File: src/rtl/hilo_muldiv.sv
// rtl/hilo_muldiv.sv - HI/LO multiply/divide unit; MULDIV_MADD_EN enables madd/maddu/msub/msubu
module hilo_muldiv #(
  parameter int MUL_LAT = 5
) (
  input  logic        clk,
  input  logic        rst_n,
  input  logic [3:0]  mul_func,
  input  logic [31:0] in_a,
  input  logic [31:0] in_b,
  output logic [31:0] hi,
  output logic [31:0] lo,
  output logic        busy
);

  typedef enum logic [1:0] {
    S_IDLE,
    S_MUL,
    S_DIV
  } state_t;

  localparam logic [5:0] MUL_CNT_INIT = 6'(MUL_LAT - 1);
  localparam logic [5:0] DIV_CNT_INIT = 6'd32;

  state_t      state;
  logic [5:0]  cnt;
  logic [63:0] prod;

  // Divider datapath: partial remainder, quotient/dividend shift register, divisor
  logic [31:0] div_rem;
  logic [31:0] div_quo;
  logic [31:0] div_dsr;
  logic [31:0] div_a;
  logic        neg_q;
  logic        neg_r;
  logic        div_zero;

  // Decoded command
  logic        dec_mul;
  logic        dec_div;
  logic        dec_sgn;
  logic        dec_sethi;
  logic        dec_setlo;

`ifdef MULDIV_MADD_EN
  // Accumulate mode captured with the product: 0 load, 1 add, 2 subtract
  logic [1:0]  dec_op;
  logic [1:0]  acc_op;
`endif

  logic [63:0] ext_a;
  logic [63:0] ext_b;
  logic [63:0] mul_prod;
  logic [31:0] a_mag;
  logic [31:0] b_mag;
  logic [32:0] div_shl;
  logic [32:0] div_trial;
  logic [31:0] rem_next;
  logic [31:0] quo_next;
  logic [31:0] q_fix;
  logic [31:0] r_fix;
  logic [63:0] acc;

  // Decode the command code into operation class and signedness
  always_comb begin
    dec_mul   = 1'b0;
    dec_div   = 1'b0;
    dec_sgn   = 1'b0;
    dec_sethi = 1'b0;
    dec_setlo = 1'b0;
`ifdef MULDIV_MADD_EN
    dec_op    = 2'd0;
`endif
    case (mul_func)
      4'd1: begin dec_mul = 1'b1; dec_sgn = 1'b1; end
      4'd2: begin dec_mul = 1'b1; end
      4'd3: begin dec_div = 1'b1; dec_sgn = 1'b1; end
      4'd4: begin dec_div = 1'b1; end
      4'd5: begin dec_sethi = 1'b1; end
      4'd6: begin dec_setlo = 1'b1; end
`ifdef MULDIV_MADD_EN
      4'd7:  begin dec_mul = 1'b1; dec_sgn = 1'b1; dec_op = 2'd1; end
      4'd8:  begin dec_mul = 1'b1; dec_op = 2'd1; end
      4'd9:  begin dec_mul = 1'b1; dec_sgn = 1'b1; dec_op = 2'd2; end
      4'd10: begin dec_mul = 1'b1; dec_op = 2'd2; end
`endif
      default: begin end
    endcase
  end

  // Full 64-bit product; sign extension before a modulo-2^64 multiply gives the signed result
  always_comb begin
    ext_a    = {{32{dec_sgn & in_a[31]}}, in_a};
    ext_b    = {{32{dec_sgn & in_b[31]}}, in_b};
    mul_prod = ext_a * ext_b;
  end

  // Operand magnitudes for the divider; 0x80000000 negates to itself and is read as unsigned
  always_comb begin
    a_mag = (dec_sgn && in_a[31]) ? (~in_a + 32'd1) : in_a;
    b_mag = (dec_sgn && in_b[31]) ? (~in_b + 32'd1) : in_b;
  end

  // One restoring-division step: shift in the next dividend bit and try to subtract
  always_comb begin
    div_shl   = {div_rem, div_quo[31]};
    div_trial = div_shl - {1'b0, div_dsr};
    if (!div_trial[32]) begin
      rem_next = div_trial[31:0];
      quo_next = {div_quo[30:0], 1'b1};
    end else begin
      rem_next = div_shl[31:0];
      quo_next = {div_quo[30:0], 1'b0};
    end
  end

  // Sign correction applied on the commit edge
  always_comb begin
    q_fix = neg_q ? (~div_quo + 32'd1) : div_quo;
    r_fix = neg_r ? (~div_rem + 32'd1) : div_rem;
  end

  // Multiply commit value; accumulating forms use the HI/LO pair as it stands at commit
  always_comb begin
`ifdef MULDIV_MADD_EN
    case (acc_op)
      2'd1:    acc = {hi, lo} + prod;
      2'd2:    acc = {hi, lo} - prod;
      default: acc = prod;
    endcase
`else
    acc = prod;
`endif
  end

  // Main control: accept commands in IDLE, count down the multiply, iterate the divider
  always_ff @(posedge clk or negedge rst_n) begin
    if (!rst_n) begin
      state    <= S_IDLE;
      cnt      <= 6'd0;
      prod     <= 64'd0;
      div_rem  <= 32'd0;
      div_quo  <= 32'd0;
      div_dsr  <= 32'd0;
      div_a    <= 32'd0;
      neg_q    <= 1'b0;
      neg_r    <= 1'b0;
      div_zero <= 1'b0;
      hi       <= 32'd0;
      lo       <= 32'd0;
      busy     <= 1'b0;
`ifdef MULDIV_MADD_EN
      acc_op   <= 2'd0;
`endif
    end else begin
      case (state)
        S_IDLE: begin
          if (dec_sethi) begin
            hi <= in_a;
          end
          if (dec_setlo) begin
            lo <= in_a;
          end
          if (dec_mul) begin
            prod  <= mul_prod;
            cnt   <= MUL_CNT_INIT;
            state <= S_MUL;
            busy  <= 1'b1;
`ifdef MULDIV_MADD_EN
            acc_op <= dec_op;
`endif
          end
          if (dec_div) begin
            div_rem  <= 32'd0;
            div_quo  <= a_mag;
            div_dsr  <= b_mag;
            div_a    <= in_a;
            neg_q    <= dec_sgn & (in_a[31] ^ in_b[31]);
            neg_r    <= dec_sgn & in_a[31];
            div_zero <= (in_b == 32'd0);
            cnt      <= DIV_CNT_INIT;
            state    <= S_DIV;
            busy     <= 1'b1;
          end
        end
        S_MUL: begin
          if (cnt == 6'd0) begin
            hi    <= acc[63:32];
            lo    <= acc[31:0];
            state <= S_IDLE;
            busy  <= 1'b0;
          end else begin
            cnt <= cnt - 6'd1;
          end
        end
        S_DIV: begin
          if (cnt == 6'd0) begin
            if (div_zero) begin
              lo <= 32'hFFFF_FFFF;
              hi <= div_a;
            end else begin
              lo <= q_fix;
              hi <= r_fix;
            end
            state <= S_IDLE;
            busy  <= 1'b0;
          end else begin
            div_rem <= rem_next;
            div_quo <= quo_next;
            cnt     <= cnt - 6'd1;
          end
        end
        default: begin
          state <= S_IDLE;
          busy  <= 1'b0;
        end
      endcase
    end
  end

endmodule

File: config.mk
export PLATFORM = asap7
export DESIGN_NAME = hilo_muldiv
export DESIGN_NICKNAME = d
export VERILOG_FILES = /design/src/rtl/hilo_muldiv.sv
export SDC_FILE = /design/constraint.sdc
export NUM_CORES = 2
export LEC_CHECK = 0
export BUFFER_PORTS_ARGS = -buffer_cell BUFx4_ASAP7_75t_R
export CAP_MARGIN = 10
export CORE_UTILIZATION = 69
export CORNER = WC
export DETAILED_ROUTE_END_ITERATION = 8
export HOLD_SLACK_MARGIN = 3.0
export PLACE_DENSITY = 0.86
export SLEW_MARGIN = 25
export SYNTH_ARGS = -nofsm -noshare
export SYNTH_HDL_FRONTEND = slang
export SYNTH_SLANG_ARGS = --single-unit
File: constraint.sdc
# times in ps, capacitances in fF
create_clock -name clk -period 4000 [get_ports clk]
set_input_delay 800 -clock clk [delete_from_list [all_inputs] [get_ports clk]]
set_output_delay 800 -clock clk [all_outputs]
set_load 5 [all_outputs]
; ---- Word-level counts from Yosys, hierarchy flattened
; Cells that the tools add are included.
[totals]
register_bits = 268
output_inout_bits = 65
[op_classes]
addsub = 6
mul = 1
n_eq_ne = 17
mux = 39
n_bitwise = 8
reduce_logical = 19
[ops]
columns = op, n
row1 = 32-bit 2-to-1 mux, 17
row2 = 32-bit one-hot mux with 3 select lines, 2
row3 = 32-bit by 1-bit adder with 32-bit output (second input constant), 4
row4 = 32-bit NOT, 4
row5 = 32-bit one-hot mux with 2 select lines, 2
row6 = 33-bit by 33-bit multiplier with 64-bit output, 1
row7 = 33-bit by 32-bit subtractor with 33-bit output, 1
row8 = 32-bit zero test, 1
row9 = 6-bit 2-to-1 mux, 3
row10 = 2-bit != test (second input constant), 7
row11 = 4-bit by 3-bit equality test with 1-bit output (second input constant), 3
row12 = 6-bit one-hot mux with 2 select lines, 1
row13 = 1-bit 2-to-1 mux, 9
row14 = 4-bit by 2-bit equality test with 1-bit output (second input constant), 2
row15 = 4-bit AND reduction, 2
row16 = 2-bit OR reduction, 4
row17 = 6-bit zero test, 1
row18 = 2-bit 2-to-1 mux, 3
row19 = 2-bit AND reduction, 3
row20 = 3-bit AND reduction, 2
row21 = 6-bit by 1-bit subtractor with 6-bit output (second input constant), 1
row22 = 4-bit by 1-bit equality test with 1-bit output (second input constant), 1
row23 = 2-bit one-hot mux with 2 select lines, 1
row24 = 2-bit nonzero test, 2
row25 = 10 further kinds, 13

; ---- Longest topological paths before layout
[logic_depth]
depth_word = 7
ltp_mapped = 34
mapped_depth_nobuf = 31

; ---- Worst setup path after synthesis
; OpenSTA, ideal clock, no wires.
[synth_timing]
path_type = input-to-reg
from = input port mul_func[3]
to = register prod[63] (netlist: acc[63])
setup_time_ps = 34.1
arrival_time_ps = 2521.7
t_required_ps = 3965.9
slack_ps = 1444.2
cell_stages = 31
path_buffers = 4
cell_sequence = BUFx2 -> INVx1 -> AND3x1 -> BUFx2 -> BUFx2 -> BUFx2 -> AND3x1 -> INVx1 -> FAx1 -> XNOR2x2 -> XNOR2x2 -> INVx1 -> FAx1 -> INVx1 -> FAx1 -> INVx1 -> FAx1 -> INVx1 -> FAx1 -> OR2x2 -> MAJx2 -> MAJx2 -> AO21x1 -> OA211x2 -> OA21x2 -> OAI21x1 -> INVx1 -> AND3x1 -> AOI21x1 -> AND3x1 -> OA21x2
[synth_between]
elab_chain_len = 5
elab_cells_between_ends = 11
classes_between = mul (1) / eq/ne (3) / mux (2) / bitwise (2) / reduce/logical (3)
[synth_lines]
columns = item, line_no
row1 = from (decl), 7  ; input logic [3:0] mul_func,
row2 = 4-bit by 2-bit equality test with 1-bit output / 4-bit by 1-bit equality test with 1-bit output (equally long branches), 73  ; case (mul_func)
row3 = 2-bit OR reduction (no line), -
row4 = 1-bit 2-to-1 mux, 73
row5 = 1-bit bitwise AND (on tied branches), "92, 93"
row6 = 33-bit by 33-bit multiplier with 64-bit output, 94  ; mul_prod = ext_a * ext_b;
row7 = to (signal assigned), 164  ; prod <= mul_prod;
row8 = to (decl), 26  ; logic [63:0] prod;
; Parallel ways exist; a longest one is shown, timed or not.
; A chain may end at the register's enable or synchronous reset.

; ---- Worst setup path after layout
[layout_timing]
from = input port mul_func[2]
to = register prod[63] (netlist: acc[63])
; The elaborated chain is that of the path after synthesis.

==> run metrics <==
Fin. Hold Viols 0; # nets final 8,507; CTS Buf Count 15; die height 36.5 microns; worst r2r src div_rem[0]; vias in the first global route 56.5k; FP Rows 127; Initial Util 69.4%; Clock H-tree levels 1; Tcrit/Tclk final 62.5%; DRT Pass-1 Iters 7; clk_skew 11.8 ps; WP data required 4084 ps; hold_sp acc[0]; post-CTS sizing 0; Post-Place Cells 7,708; Worst-Margin Slew 282 ps; Yosys cell types 37; overall routing resource usage 18.1%; CTS tree done; Worst R2R Setup Slack 2870 ps; DR iter-0 viols 1,647; fin util 70.8%; Gate Count Post-Synth 7,346; CTS sink cnt 268; max-cap viol count 0; Routed M2 length 4.83 mm; top layer in use M7; syn avg cell area 0.112 sq um; Die Wd 36.5 microns; worst flop-to-flop path endpoint div_rem[3]; first-pass GRT wire length 30.7 mm; WL/cell 2.58 microns; Overflow after GRT 0; setup bufs post-CTS 0; vias per cell 7.63; CP max stage delay 161 ps; drt drc 0; Seq/Total Area, Yosys 12.4%; post-route setup TNS 0 ps; Worst Setup Start Kind primary input; M3 WL 10.3 mm; final non-filler cell total 7,742; fin. max-slew vios 0; worst skew pair latency 123 ps; cts hold-fix bufs 0; unrepaired setup endpoints after global routing no; Layout area overhead 1.99%; final WL 20.0 mm; largest net degree at the start of global routing 77; CP max FO 39; IO Pins 135; min Tclk post-route 2500 ps; hold-critical path depth 1; Reg clk slew, reported paths 26 ps; Hold WC Path Type register to register; CP max-delay cell FAx1; Worst Setup Path Type primary input to register; share of cells above drive strength 1 34.9%; PortBufs 134; #FFs+latches synth 268; Worst EP arrival 2584 ps; Worst Hold End acc[0]; cell area after synthesis 820 sq um; Final GP Congestion 0.635; status completed; fmax 400 MHz; CTS max path bufs 3; worst rel slew slack 12.0%; die area 1330 sq um; clk root buf BUFx8; CORE AREA 1180 sq um; yosys warns 1; final setup fails 0; via count 59.1k; ANT nets after route 0; R2R cell count 19; Final HPWL DP 15.3 mm; CP Capture Type register; Inserted Diodes 0; cell mode on critical path INVx1; wire length on M4 3.96 mm
==> metrics by stage <==
stage	setup WS, ps	hold WS (ps)	instance area, sq um
after detailed placement	1418	85.8	830
after global placement	1441	84.7	829
after CTS	1539	86.0	835
final	1500	86.7	837
after floorplan	1444	79.9	832
after global routing	1465	89.7	837
==> kinds of logic after synthesis <==
group	synth area share, %
buffers and inverters	14.3
and+or+nand+nor	21.7
adders and majority gates	28.0
AOI/OAI and AO/OA	11.7
xor gates and xnor gates	11.8
DFF	12.4
other	0.00533
==> worst max path at each step <==
stage	cells after the start	end	start
3_3_place_gp	31	acc[63]	mul_func[2]
6_report	31	acc[63]	mul_func[2]
3_5_place_dp	31	acc[63]	mul_func[2]
5_1_grt	31	acc[63]	mul_func[2]
2_1_floorplan	31	acc[63]	mul_func[3]
4_1_cts	31	acc[63]	mul_func[2]
==> layout make-up <==
class,count,area [sq um]
multi-input combinational,4691,602
clock buffer,20,4.94
inverter,1951,85.4
sequential,268,102
tap,318,9.27
tie,268,11.7
fill,5730,345
clock inverter,4,0.335
timing repair buffer,222,21.8
==> per-layer routing <==
layer / track usage [%] / vias up
M1: - / 19200
M2: 38.3 / 33000
M3: 39.2 / 6203
M4: 6.36 / 650
M5: 4.34 / 19
M6: 0 / 4
M7: 0.103 / -
==> cells in the final DEF, fill, tap and decap left out, types with 6 or more instances in the layout <==
master       synthesis  routed
FAx1              1020    1020
OA21x2             270     270
XOR2x2             180     180
AND3x1             108     108
OR4x1               11      11
AO32x1              12      12
NAND2x1            370     370
AO221x1             40      40
BUFx16f              0      12
AO22x1              37      36
AND4x1              24      24
AO21x1             235     234
XNOR2x2            426     426
INVx1             1951    1948
BUFx5                0      12
AOI21x1             43      43
OR2x2              109     109
MAJx2              166     166
OAI21x1            113     113
OA211x2             59      59
AO222x2             19      19
AND2x2            1081    1081
BUFx3                0       6
OAI22x1              6       6
BUFx4                0     133
NOR2x1             218     218
BUFx2              435      64
OR3x1               87      87
AOI22x1              7       7
DFFASRHQNx1        268     268
TIEHIx1              1     268
OA22x2              23      23
==> synth_stat cells <==
library cell  instances  area (sq um)
INVx1              1951          85.3
AO21x1              235          20.6
TIEHIx1               1        0.0437
AND5x1                4         0.467
AND3x1              108          9.45
OR4x1                11          1.12
OA22x2               23          3.35
AO22x1               37          4.86
XOR2x2              180          28.9
NAND2x1             370          32.4
NOR3x1                3         0.481
AO31x2                2         0.467
AO32x1               12          1.40
DFFASRHQNx1         268           102
AND4x1               24          2.45
AOI22x1               7          1.02
AO221x1              40          5.83
OR2x2               109          9.54
XNOR2x2             426          68.3
OR3x1                87          7.61
NOR2x1              218          19.1
NAND3x1               5         0.802
OA221x2               1         0.233
AOI211x1              4         0.700
OAI22x1               6         0.875
AOI221x1              2         0.408
FAx1               1020           208
OA21x2              270          27.6
OA211x2              59          6.88
AND2x2             1081          94.6
OA31x2                2         0.437
OR5x1                 4         0.467
MAJx2               166          21.8
OAI21x1             113          13.2
BUFx2               435          31.7
AO222x2              19          3.32
AOI21x1              43          5.02
==> worst max-delay path, delay by kind of cell <==
kind / cells / cell delay [ps]
AND/OR/NAND/NOR: 6 / 311
adder cells (fa/ha/maj): 7 / 588
buffers and inverters: 9 / 423
AO/OA/AOI/OAI: 7 / 247
XOR/XNOR: 2 / 170
==> registers in the layout, summed over array words and instances, names as in the netlist, 2 cells and up <==
name     cells
cnt          6
div_a       32
div_rem     32
acc         64
lo          32
div_dsr     32
state        2
hi          32
div_quo     32
Power is left out: the tool's default activity adds up to more than one toggle a clock period on the data nets, which glitch-free logic cannot reach.
